--- src/rtl/fifo_ctrl_param.sv ---
// Parametrised FIFO pointer/flag controller driving an external dual-port RAM.
// Optional sticky overflow/underflow flags are enabled by defining FIFO_CTRL_ERR_FLAGS_EN.
module fifo_ctrl_param #(
  parameter int ADDR_W    = 4,
  parameter int AF_THRESH = 12,
  parameter int AE_THRESH = 2
) (
  input  logic              clk,
  input  logic              reset,
  input  logic              read,
  input  logic              write,
  output logic              wr_en,
  output logic              rd_en,
  output logic              empty,
  output logic              full,
  output logic              almost_empty,
  output logic              almost_full,
  output logic [ADDR_W:0]   count,
  output logic [ADDR_W-1:0] writeAddr,
  output logic [ADDR_W-1:0] readAddr
`ifdef FIFO_CTRL_ERR_FLAGS_EN
  ,
  output logic              overflow,
  output logic              underflow
`endif
);

  localparam int CNT_W = ADDR_W + 1;
  localparam int DEPTH = 2 ** ADDR_W;
  localparam logic [CNT_W-1:0] DEPTH_C = CNT_W'(DEPTH);
  localparam logic [CNT_W-1:0] AF_C    = CNT_W'(AF_THRESH);
  localparam logic [CNT_W-1:0] AE_C    = CNT_W'(AE_THRESH);

  logic [CNT_W-1:0]  count_q, count_d;
  logic [ADDR_W-1:0] wrPtr_q, wrPtr_d;
  logic [ADDR_W-1:0] rdPtr_q, rdPtr_d;

  // Flags come only from the registered count, so they lag acceptance by one edge.
  assign empty        = (count_q == '0);
  assign full         = (count_q == DEPTH_C);
  assign almost_empty = (count_q <= AE_C);
  assign almost_full  = (count_q >= AF_C);

  // A full FIFO still accepts a push when a pop happens in the same cycle.
  assign rd_en = read & ~empty;
  assign wr_en = write & (~full | read);

  assign count     = count_q;
  assign writeAddr = wrPtr_q;
  assign readAddr  = rdPtr_q;

  always_comb begin
    count_d = count_q;
    wrPtr_d = wrPtr_q;
    rdPtr_d = rdPtr_q;
    if (wr_en) wrPtr_d = wrPtr_q + ADDR_W'(1);
    if (rd_en) rdPtr_d = rdPtr_q + ADDR_W'(1);
    if (wr_en && !rd_en) begin
      count_d = count_q + CNT_W'(1);
    end else if (rd_en && !wr_en) begin
      count_d = count_q - CNT_W'(1);
    end
  end

  always_ff @(posedge clk) begin
    if (reset) begin
      count_q <= '0;
      wrPtr_q <= '0;
      rdPtr_q <= '0;
    end else begin
      count_q <= count_d;
      wrPtr_q <= wrPtr_d;
      rdPtr_q <= rdPtr_d;
    end
  end

`ifdef FIFO_CTRL_ERR_FLAGS_EN
  logic overflow_q, underflow_q;

  // Rejected requests latch until the next reset.
  always_ff @(posedge clk) begin
    if (reset) begin
      overflow_q  <= 1'b0;
      underflow_q <= 1'b0;
    end else begin
      overflow_q  <= overflow_q | (write & ~wr_en);
      underflow_q <= underflow_q | (read & ~rd_en);
    end
  end

  assign overflow  = overflow_q;
  assign underflow = underflow_q;
`endif

endmodule

--- config.mk ---
export PLATFORM = ihp-sg13g2
export DESIGN_NAME = fifo_ctrl_param
export DESIGN_NICKNAME = d
export VERILOG_FILES = /design/src/rtl/fifo_ctrl_param.sv
export SDC_FILE = /design/constraint.sdc
export NUM_CORES = 1
export LEC_CHECK = 0
export BUFFER_PORTS_ARGS = -buffer_cell sg13g2_buf_2
export CAP_MARGIN = 30
export CORE_AREA = 35 35 98 101
export CTS_CLUSTER_SIZE = 5
export DETAILED_ROUTE_END_ITERATION = 7
export DIE_AREA = 0 0 133 136
export PLACE_DENSITY = 0.72
export SLEW_MARGIN = 25
export SYNTH_ARGS = -nofsm -noshare
export SYNTH_HDL_FRONTEND = slang
export SYNTH_SLANG_ARGS = --single-unit
--- constraint.sdc ---
create_clock -name clk -period 0.95 [get_ports clk]
set_clock_uncertainty 0.1 [all_clocks]
set_input_delay 0.19 -clock clk [delete_from_list [all_inputs] [get_ports clk]]
set_output_delay 0.19 -clock clk [all_outputs]
set_load 0.02 [all_outputs]
# Word-level counts from Yosys, hierarchy flattened
# Index checks and enable logic that the tools add are counted.
[word_totals]
register_bits = 13
inputBits = 4
out_inout_bits = 19
elab_cells = 23
[classes]
add_sub_neg = 4
magnitude_cmp = 2
n_eq_ne = 1
n_mux = 2
bitwise_logic = 5
n_reduce_logical = 6
[op_table]
columns = ["operator", "n"]
rows = [
  ["$mux W5", 2],
  ["$add A4 B1 Y4 const B", 2],
  ["$add A5 B1 Y5 const B", 1],
  ["$eq A5 B5 Y1 const B", 1],
  ["$ge A5 B4 Y1 const B", 1],
  ["$le A5 B2 Y1 const B", 1],
  ["$logic_not A5 Y1", 1],
  ["$sub A5 B1 Y5 const B", 1],
  ["$and A1 B1 Y1", 2],
  ["$logic_and A1 B1 Y1", 2],
  ["$logic_not A1 Y1", 2],
  ["$not A1 Y1", 2],
  ["$reduce_bool A2 Y1", 1],
  ["$or A1 B1 Y1", 1],
]

# Longest topological paths before layout
# Gate-level depths: netlist (run 1).
[depth]
depth_word = 8
mapped_depth = 5
depth_no_buf = 4

# Least setup slack after synthesis (run 1)
# OpenSTA, ideal clock, no wires.
[synth_path]
path_kind = "flip-flop to flip-flop"
from = "reg count_q[0] (netlist: count[0])"
to = "reg rdPtr_q[3] (netlist: readAddr[3])"
setup_time_ns = 0.127
t_arrival_ns = 0.982
t_required_ns = 0.723
path_slack_ns = -0.259
stages_incl_launch_ff = 6
path_buffers = 1
period_less_slack_ns = 1.209
cell_sequence = "dfrbpq_1 -> buf_8 -> or4_2 -> nor2_1 -> or3_1 -> a21oi_1"
[synth_via]
elab_chain_len = 3
[synth_lines]
columns = ["item", "line_no", "text"]
rows = [
  ["from (decl)", "34", "logic [CNT_W-1:0] count_q, count_d;"],
  ["from (signal assigned)", "71", "count_q <= count_d;"],
  ["$logic_not A5 Y1", "39", "assign empty = (count_q == '0);"],
  ["net empty", "14", "output logic empty,"],
  ["$not A1 Y1", "45", "assign rd_en = read & ~empty;"],
  ["$and A1 B1 Y1", "45", ""],
  ["to (signal assigned)", "73", "rdPtr_q <= rdPtr_d;"],
  ["to (decl)", "36", "logic [ADDR_W-1:0] rdPtr_q, rdPtr_d;"],
]
# The timed path passes the listed nets, and every way through them passes these cells.
# A chain may end at the register's enable or synchronous reset.

# Worst setup path in the final report (run 1)
[layout_path]
from = "reg count_q[0] (netlist: count[0])"
to = "out wr_en"
[layout_via]
elab_chain_len = 4
[layout_lines]
columns = ["item", "line_no", "text"]
rows = [
  ["$eq A5 B5 Y1", "40", "assign full = (count_q == DEPTH_C);"],
  ["$not A1 Y1", "46", "assign wr_en = write & (~full | read);"],
  ["$or A1 B1 Y1", "46", ""],
  ["$and A1 B1 Y1", "46", ""],
  ["to (decl)", "12", "output logic wr_en,"],
]
# No other way between the ends.

==> impl_results.md, run 1 <==
- DRT iter0 DRCs: 30
- Final Util: roughly 70%
- Syn avg cell area: between 15 and 20 µm²
- Core Region: between 3000 and 4000 µm²
- Detailed-route vias per instance: 5.72
- DIE AREA: between 15000 and 20000 µm²
- Synth Warn #: 1
- Post-DP Area: about 2000 µm²
- Top-count cell post-synth: dfrbpq_1
- Max-cap viol count: 0
- Metal4 Use GR: less than 1%
- Flop and latch count out of synthesis: 13
- Multi-input gate area: 811 µm²
- Skew-Pair Late Insertion Delay: about 0.18 ns
- Setup CP Type: register to output port
- Hold Startpoint: reset
- Total power: 1340 µW
- HP Class: primary input to register
- Setup slack, reg-to-reg: -0.28 ns
- Grt Metal2 use: 7.83%
- Clock Pin Slew Worst Setup and Hold Paths: ~0.08 ns
- Share of layout cells above drive strength 1: between 40% and 50%
- Final layout net count: about 190
- Grt ovf: 0
- TritonCTS Buffers: 3
- Slew of the pin with the lowest slew margin: about 0.25 ns
- WP data arrival: about 1 ns
- R2R Path End: readAddr[2]$_SDFFE_PP0P_
- CTS tree: built
- First-pass GRT wire length: roughly 6300 µm
- Sequential Area: approximately 650 µm²
- Worst setup SP type: register
- Final worst path period share: 134%
- Initial Util: roughly two fifths
- Fillers: 170
- Achievable frequency: a little under 0.8 GHz
- VDD IR max: between 0.004 and 0.005 V
- DRC errors left: 0
- Total number of vias: approximately 1.0k
- Max-fanout violation count: 0
- Final min period: between 1 and 1.5 ns
- Total Wirelength: 4520 µm
- Sequential fraction of the synthesis area: between 40 and 50%
- Synth Cell Area: around 1500 µm²
- Rows: 16
- Slew Viols, Final: 0
- Ant. Diodes: 0
- Sink Count: 13
- RSZ-0062 raised after global routing: true
- Violated checks: setup timing
- Initial antenna violation count: 0
- Worst Path Max Fanout: 3
- CTS Buffer Depth: 2
- Worst Hold End: count[2]$_SDFFE_PP0P_
- Synth Flop Type: dfrbpq_1
- Number of setup violations in the final report: 21
- Final Wtd Congestion: about 0.5
- Area growth from synthesis to layout: 79.4%
- Metal3 Use GR: 4.85%
- Top cell type's share of synthesized area: around 43%
- Top Usage Layer GRT: Metal2
- Tapcell count: 0
- Die Y: ~140 µm
- IO buf count: 22
- PD cells: between 500 and 600 nW/µm²
- Setup ws final: -0.322 ns
- Fin area: around 2600 µm²
- H-Tree Depth: 1
- Outcome: finished, violations left
- Top cells by area, synth: dfrbpq_1, a21oi_1, nor2_1
- Die W: 133 µm
- Total track usage: under 10%
- Vias in the first global route: just under 1k
- DRT Pass-1 Iters: 4
- Post-DRT Antenna Nets: 0
- Root Driver: buf_2
- R2R depth: 8
- CTS Hold Bufs: 0
- CP required: between 0.6 and 0.7 ns
- Yosys top cell by area: dfrbpq_1
- IO Count: 23
- Leak: around 0.10 µW
- Slew headroom: roughly nine tenths
- Cells after Synth: 97
- WL per Instance: ~25 µm
- Hold path depth: 2
- Post-Place Worst Slack: -0.176 ns
- Final Hold Fails: 0
- Largest net degree at the start of global routing: 8
- Reg-to-Reg Start: count[0]$_SDFFE_PP0P_
- Synth cell count leaders: dfrbpq_1, a21oi_1, nor2_1
- Post-DP HPWL: approximately 3200 µm
- Yosys cell types: 28
- Crit. End Element: output port
[layout by cell type (no fill, tap or decap), drive strengths merged]
cell,count
a21o,2
a21oi,13
a221oi,1
and2,2
and4,1
buf,74
dfrbpq,13
inv,10
nand2,5
nand2b,1
nand3,6
nand3b,2
nand4,5
nor2,10
nor2b,3
nor3,3
nor4,2
o21ai,5
or2,2
or3,1
or4,1
tiehi,13
xnor2,5
xor2,1
[per-stage QoR]
| stage | std cells | hold WS [ns] | setup TNS (ns) |
|---|---|---|---|
| after floorplan | 109 | 0.149 | -0.851 |
| after global placement | 163 | 0.199 | -1.07 |
| after detailed placement | 163 | 0.213 | -1.52 |
| after CTS | 177 | 0.0774 | -3.78 |
| after global routing | 181 | 0.0906 | -5.24 |
| final | 181 | 0.0998 | -4.08 |
[state kept, by name (all words and copies together) (netlist names)]
signal     flops
count          5
readAddr       4
writeAddr      4
[worst max path at each step]
| stage | startpoint | endpoint | slack, ns |
|---|---|---|---|
| after floorplan | count[0]$_SDFFE_PP0P_ | readAddr[0]$_SDFFE_PP0P_ | -0.15 |
| after global placement | count[1]$_SDFFE_PP0P_ | count[3]$_SDFFE_PP0P_ | -0.12 |
| after detailed placement | count[3]$_SDFFE_PP0P_ | count[1]$_SDFFE_PP0P_ | -0.18 |
| after CTS | count[2]$_SDFFE_PP0P_ | wr_en | -0.27 |
| after global routing | count[0]$_SDFFE_PP0P_ | wr_en | -0.37 |
| final | count[0]$_SDFFE_PP0P_ | wr_en | -0.32 |
[repair_timing]
item | 4_1_cts | 5_1_grt
hold endpoints to repair | 0 | 0
setup buffers | 14 | 8
resized for setup | 27 | 36
pin swaps | 12 | 15
setup endpoints to repair | 23 | 23
[cell families after synthesis]
group | share of synthesized area [%]
xor+xnor | 5.90
simple gates | 28.6
buf+inv | 7.00
other cells | 0.491
compound gates | 14.9
flops | 43.1
[cell type report]
type | instances | share of cell area [%]
Inverter | 9 | 2.33
Clock inverter | 1 | 0.205
Timing Repair Buffer | 71 | 37.9
Tie cell | 13 | 3.56
Clock buffer | 3 | 1.03
Multi-Input combinational cell | 71 | 30.6
Sequential cell | 13 | 24.4
[worst max-delay path, stage by stage, from the launching register on]
cell      delay [ns]
dfrbpq_2        0.22
buf_8           0.08
nor4_2          0.19
buf_8           0.13
a21oi_2         0.08
buf_8           0.11
[report_power, final]
group	switching (µW)	internal, µW
sequential	16.8	764
clock	122	67.0
combinational	160	211
[metal layers]
| layer | routed length, µm | up-vias | part of all wire (%) |
|---|---|---|---|
| Metal2 | 2580 | 494 | 57 |
| Metal1 | - | 504 | - |
| Metal3 | 1790 | 38 | 40 |
| Metal4 | 144 | 0 | 3.2 |
| Metal5 | 0 | - | 0 |
No activity file was read; power rests on OpenSTA's default activity.
==> inputs of run 2 (changes only) <==
--- a/config.mk
+++ b/config.mk
@@ -12,6 +12,7 @@
 export DETAILED_ROUTE_END_ITERATION = 7
 export DIE_AREA = 0 0 133 136
 export PLACE_DENSITY = 0.72
+export REMOVE_ABC_BUFFERS = 1
 export SLEW_MARGIN = 25
 export SYNTH_ARGS = -nofsm -noshare
 export SYNTH_HDL_FRONTEND = slang
==> impl_results.md, run 2 (synthesis results as in run 1) <==
- Outcome: finished, violations left
- Violated checks: setup timing
- Tapcell count: 0
- Ant. Diodes: 0
- Final worst path period share: 130%
- Worst Path Max Fanout: 3
- Root Driver: buf_2
- Slew Viols, Final: 0
- Grt ovf: 0
- Reg-to-Reg Start: count[0]$_SDFFE_PP0P_
- Worst setup SP type: register
- IO buf count: 22
- Die W: between 100 and 150 µm
- Skew-Pair Late Insertion Delay: ~0.18 ns
- Final layout net count: roughly 190
- PD cells: 547 nW/µm²
- Leak: approximately 0.11 µW
- Worst Hold End: count[1]$_SDFFE_PP0P_
- Max-cap viol count: 0
- Final Wtd Congestion: between 0.4 and 0.5
- RSZ-0062 raised after global routing: true
- Sink Count: 13
- Hold Startpoint: reset
- Largest register FFs: 5
- CP max stage cell: dfrbpq_2
- Die Y: approximately 140 µm
- Metal3 Use GR: between 4 and 5%
- CTS tree: built
- WP data arrival: between 0.9 and 1 ns
- VDD IR max: 0.00341 V
- Metal4 Use GR: 0%
- Post-DRT Antenna Nets: 0
- DRT iter0 DRCs: 47
- Post-DP HPWL: a little over 3000 µm
- CP required: 0.66 ns
- Cell breakdown of the critical path: buf_2 -> nor4_2 -> buf_2 -> a21oi_2 -> buf_2
- Total power: between 1000 and 1500 µW
- Crit. End Element: output port
- Share of layout cells above drive strength 1: 31.0%
- HP Class: primary input to register
- Commonest non-fill, non-tap cells in the layout: buf_1, buf_2, tiehi
- Setup CP Type: register to output port
- Grt Metal2 use: roughly 8.0%
- Setup ws final: -0.287 ns
- H-Tree Depth: 1
- Hold path depth: 2
- TritonCTS Buffers: 3
- Initial antenna violation count: 0
- Most common cell after layout, fill and taps aside: buf_1
- R2R Path End: count[0]$_SDFFE_PP0P_
- Achievable frequency: between 0.8 and 0.9 GHz
- Setup slack, reg-to-reg: -0.24 ns
- Final Hold Fails: 0
- Top Usage Layer GRT: Metal2
- First-pass GRT wire length: about 6100 µm
- Hold Slack: approximately 0.09 ns
- Vias in the first global route: between 900 and 1k
- Slowest stage delay, CP: around 0.22 ns
- WL per Instance: about 23 µm
- CTS Buffer Depth: 2
- Slew headroom: between 80% and 90%
- Total Wirelength: 4220 µm
- Total track usage: roughly 3.0%
- DRT Pass-1 Iters: 5
- IO Count: 23
- DIE AREA: 18100 µm²
- Number of setup violations in the final report: 20
- Clock Pin Slew Worst Setup and Hold Paths: around 0.09 ns
- Largest net degree at the start of global routing: 9
- Max-fanout violation count: 0
- Initial Util: a little under 40%
- DRC errors left: 0
- CP dominant cell by count: buf_2
- Detailed-route vias per instance: between 5 and 6
- Total number of vias: between 900 and 1k
- Area growth from synthesis to layout: 54.7%
- Final min period: 1.24 ns
- Rows: 16
- Slew of the pin with the lowest slew margin: between 0.2 and 0.3 ns
- Fillers: between 200 and 250
- R2R depth: 7
- Core Region: 3800 µm²
run 2: final cells by class:
class / instances / area, µm² / area share [%]
clock buffers: 3 / 27.2 / 1.19
tie cells: 13 / 94.3 / 4.13
multi-input cells: 71 / 762 / 33.4
flip-flops and latches: 13 / 646 / 28.3
repair buffers: 74 / 697 / 30.5
clock inverters: 1 / 5.44 / 0.238
inverters: 9 / 52.6 / 2.30
run 2: how the worst max path moves through the flow:
stage	startpoint	end	slack [ns]	cells past startpoint
finish	count[2]$_SDFFE_PP0P_	wr_en	-0.29	5
global route	count[2]$_SDFFE_PP0P_	wr_en	-0.38	5
CTS	count[0]$_SDFFE_PP0P_	rd_en	-0.30	4
detailed placement	count[0]$_SDFFE_PP0P_	writeAddr[2]$_SDFFE_PP0P_	-0.13	6
global placement	count[0]$_SDFFE_PP0P_	wr_en	-0.11	5
floorplan	count[0]$_SDFFE_PP0P_	readAddr[3]$_SDFFE_PP0P_	-0.23	4
run 2: repair_timing:
| item | in CTS | in global routing |
|---|---|---|
| resized for setup | 15 | 19 |
| setup buffers | 11 | 6 |
| hold buffers | 0 | 0 |
| setup endpoints to repair | 23 | 24 |
| pin swaps | 12 | 9 |
run 2: layer usage:
metal,routed length [µm],up-vias
Metal5,0,-
Metal4,157,0
Metal3,1710,33
Metal2,2350,420
Metal1,-,506
run 2: worst max-delay path: cells and delay by family (launching register included):
| family | cells | cell delay, ns |
|---|---|---|
| AND/OR/NAND/NOR | 1 | 0.16 |
| AO/OA/AOI/OAI | 1 | 0.06 |
| buffers and inverters | 3 | 0.33 |
| flip-flops | 1 | 0.22 |
run 2: per-stage QoR:
step / instances / utilization, % / setup TNS, ns / worst slack (ns) / area [µm²]
2_1_floorplan: 106 / - / -1.58 / -0.232 / 1510
3_3_place_gp: 167 / 52.6 / -1.22 / -0.110 / 2000
3_5_place_dp: 167 / 52.6 / -1.61 / -0.134 / 2000
4_1_cts: 180 / 56.8 / -3.41 / -0.305 / 2160
5_1_grt: 184 / 60.1 / -4.90 / -0.382 / 2280
6_report: 184 / 60.1 / -3.43 / -0.287 / 2280
run 2: power breakdown:
group	total (µW)	internal [µW]	switching, µW
clock	192	67.1	125
combinational	278	136	143
sequential	779	763	16.4
==> inputs of run 3 (changes only) <==
--- a/config.mk
+++ b/config.mk
@@ -11,7 +11,7 @@
 export CTS_CLUSTER_SIZE = 5
 export DETAILED_ROUTE_END_ITERATION = 7
 export DIE_AREA = 0 0 133 136
-export PLACE_DENSITY = 0.72
+export PLACE_DENSITY = 0.6
 export REMOVE_ABC_BUFFERS = 1
 export SLEW_MARGIN = 25
 export SYNTH_ARGS = -nofsm -noshare
==> impl_results.md, run 3 (synthesis results as in run 1) <==
- VDD IR max: between 0.006 and 0.007 V
- Wire length on Metal4: roughly 120 µm
- Final Util: about 62%
- R2R Path End: readAddr[2]$_SDFFE_PP0P_
- Violated checks: setup timing
- Initial Util: between 30% and 40%
- WP data arrival: 0.92 ns
- Commonest non-fill, non-tap cells in the layout: buf_1, buf_2, tiehi
- Final layout net count: 191
- Grt ovf: 0
- Detailed-route vias per instance: 5.15
- Final Wtd Congestion: approximately 0.5
- DRT iter0 DRCs: 36
- Vias in the first global route: between 900 and 1k
- Worst Hold End: writeAddr[0]$_SDFFE_PP0P_
- TritonCTS Buffers: 3
- Number of setup violations in the final report: 20
- Setup ws final: -0.264 ns
- Ant. Diodes: 0
- Tapcell count: 0
- CTS tree: built
- Final min period: ~1.2 ns
- Post-DP Area: between 1500 and 2000 µm²
- Largest register FFs: 5
- Cell family with most CP delay: simple AND/OR/NAND/NOR gates
- Reg-to-Reg Start: count[0]$_SDFFE_PP0P_
- Sink Count: 13
- Post-DRT Antenna Nets: 0
- Outcome: finished, violations left
- First-pass GRT wire length: a little under 6000 µm
- DR WL Metal3: roughly 1700 µm
- Clock Pin Slew Worst Setup and Hold Paths: approximately 0.08 ns
- H-Tree Depth: 1
- HP Class: primary input to register
- Total Wirelength: slightly above 4000 µm
- Setup CP Type: register to output port
- Bufs and invs on worst path: 2
- CTS Hold Bufs: 0
- Sequential Area: approximately 640 µm²
- Worst Path Max Fanout: 3
- Multi-input gate area: roughly 740 µm²
- Achievable frequency: a little over 0.8 GHz
- IO buf count: 22
- RSZ-0062 raised after global routing: true
- Slew Viols, Final: 0
- Share of layout cells above drive strength 1: 29.6%
- Max-fanout violation count: 0
- Max-cap viol count: 0
- DRC errors left: 0
- IO Count: 23
- Slowest stage delay, CP: approximately 0.26 ns
- DIE AREA: about 18000 µm²
- Worst setup SP type: register
- Cell breakdown of the critical path: or4_2 -> o21ai_1 -> inv_1 -> buf_2
- CTS Buffer Depth: 2
- R2R depth: 8
- CP max stage cell: or4_2
- Metal2 wire length: approximately 2200 µm
- Total number of vias: around 960
- Skew-Pair Late Insertion Delay: between 0.15 and 0.2 ns
- Final Hold Fails: 0
- Post-Place Worst Slack: -0.116 ns
- Hold Slack: roughly 0.10 ns
- PD cells: approximately 530 nW/µm²
- Fillers: between 200 and 250
- Root Driver: buf_2
- Post-DP HPWL: 3050 µm
- Fin area: approximately 2400 µm²
- Slew of the pin with the lowest slew margin: about 0.20 ns
- Largest net degree at the start of global routing: 9
- Die Y: between 100 and 150 µm
- Total power: 1260 µW
- Rows: 16
- Crit. End Element: output port
- Die W: approximately 130 µm
- Total track usage: 2.94%
- Final worst path period share: 128%
- Setup slack, reg-to-reg: -0.22 ns
- Leak: ~0.11 µW
- Slew headroom: between 90 and 100%
- Hold path depth: 2
- CP required: approximately 0.66 ns
- DRT Pass-1 Iters: 4
- WL per Instance: between 20 and 25 µm
- Initial antenna violation count: 0
- Most common cell after layout, fill and taps aside: buf_1
- Area growth from synthesis to layout: 60.3%
- Core Region: roughly 3800 µm²
- Hold Startpoint: reset
==> run 3: worst max path at each step <==
stage,startpoint,to,slack (ns),cells past startpoint
3_5_place_dp,count[0]$_SDFFE_PP0P_,count[2]$_SDFFE_PP0P_,-0.12,5
4_1_cts,count[1]$_SDFFE_PP0P_,rd_en,-0.27,4
3_3_place_gp,write,count[2]$_SDFFE_PP0P_,-0.08,6
2_1_floorplan,count[0]$_SDFFE_PP0P_,readAddr[3]$_SDFFE_PP0P_,-0.23,4
5_1_grt,count[1]$_SDFFE_PP0P_,rd_en,-0.32,4
6_report,count[1]$_SDFFE_PP0P_,rd_en,-0.26,4
==> run 3: through the flow <==
stage | TNS (ns) | std cells
after floorplan | -1.58 | 106
after global placement | -0.930 | 165
after detailed placement | -1.28 | 165
after CTS | -3.03 | 179
after global routing | -4.49 | 186
final | -3.26 | 186
==> run 3: where the power goes <==
group	internal (µW)	switching, µW	total [µW]
Clock	66.9	116	183
Combinational	153	142	294
Sequential	764	14.5	778
==> run 3: worst register-to-register path: stages (launching register included) <==
cell	delay [ns]
dfrbpq_2	0.21
buf_2	0.09
nor4_2	0.13
buf_2	0.12
buf_2	0.08
buf_8	0.07
a21oi_2	0.07
a21o_1	0.13
a21oi_2	0.05
==> run 3: final cells by class <==
class,instances,area share [%]
multi-input cells,71,31.3
inverters,9,2.76
clock inverters,1,0.230
tie cells,13,3.98
clock buffers,3,1.15
flip-flops and latches,13,27.2
repair buffers,76,33.3
==> run 3: what timing repair did <==
action	CTS	global route
gates resized for setup	12	21
endpoints found under the setup margin	21	23
pin swaps	10	12
setup buffers	11	8
==> run 3: metal layers <==
layer | vias up | global-route usage, % | share of wire [%]
Metal1 | 516 | - | -
Metal5 | - | 0 | 0
Metal3 | 23 | 4.73 | 42
Metal4 | 0 | 0 | 3.0
Metal2 | 419 | 7.33 | 54
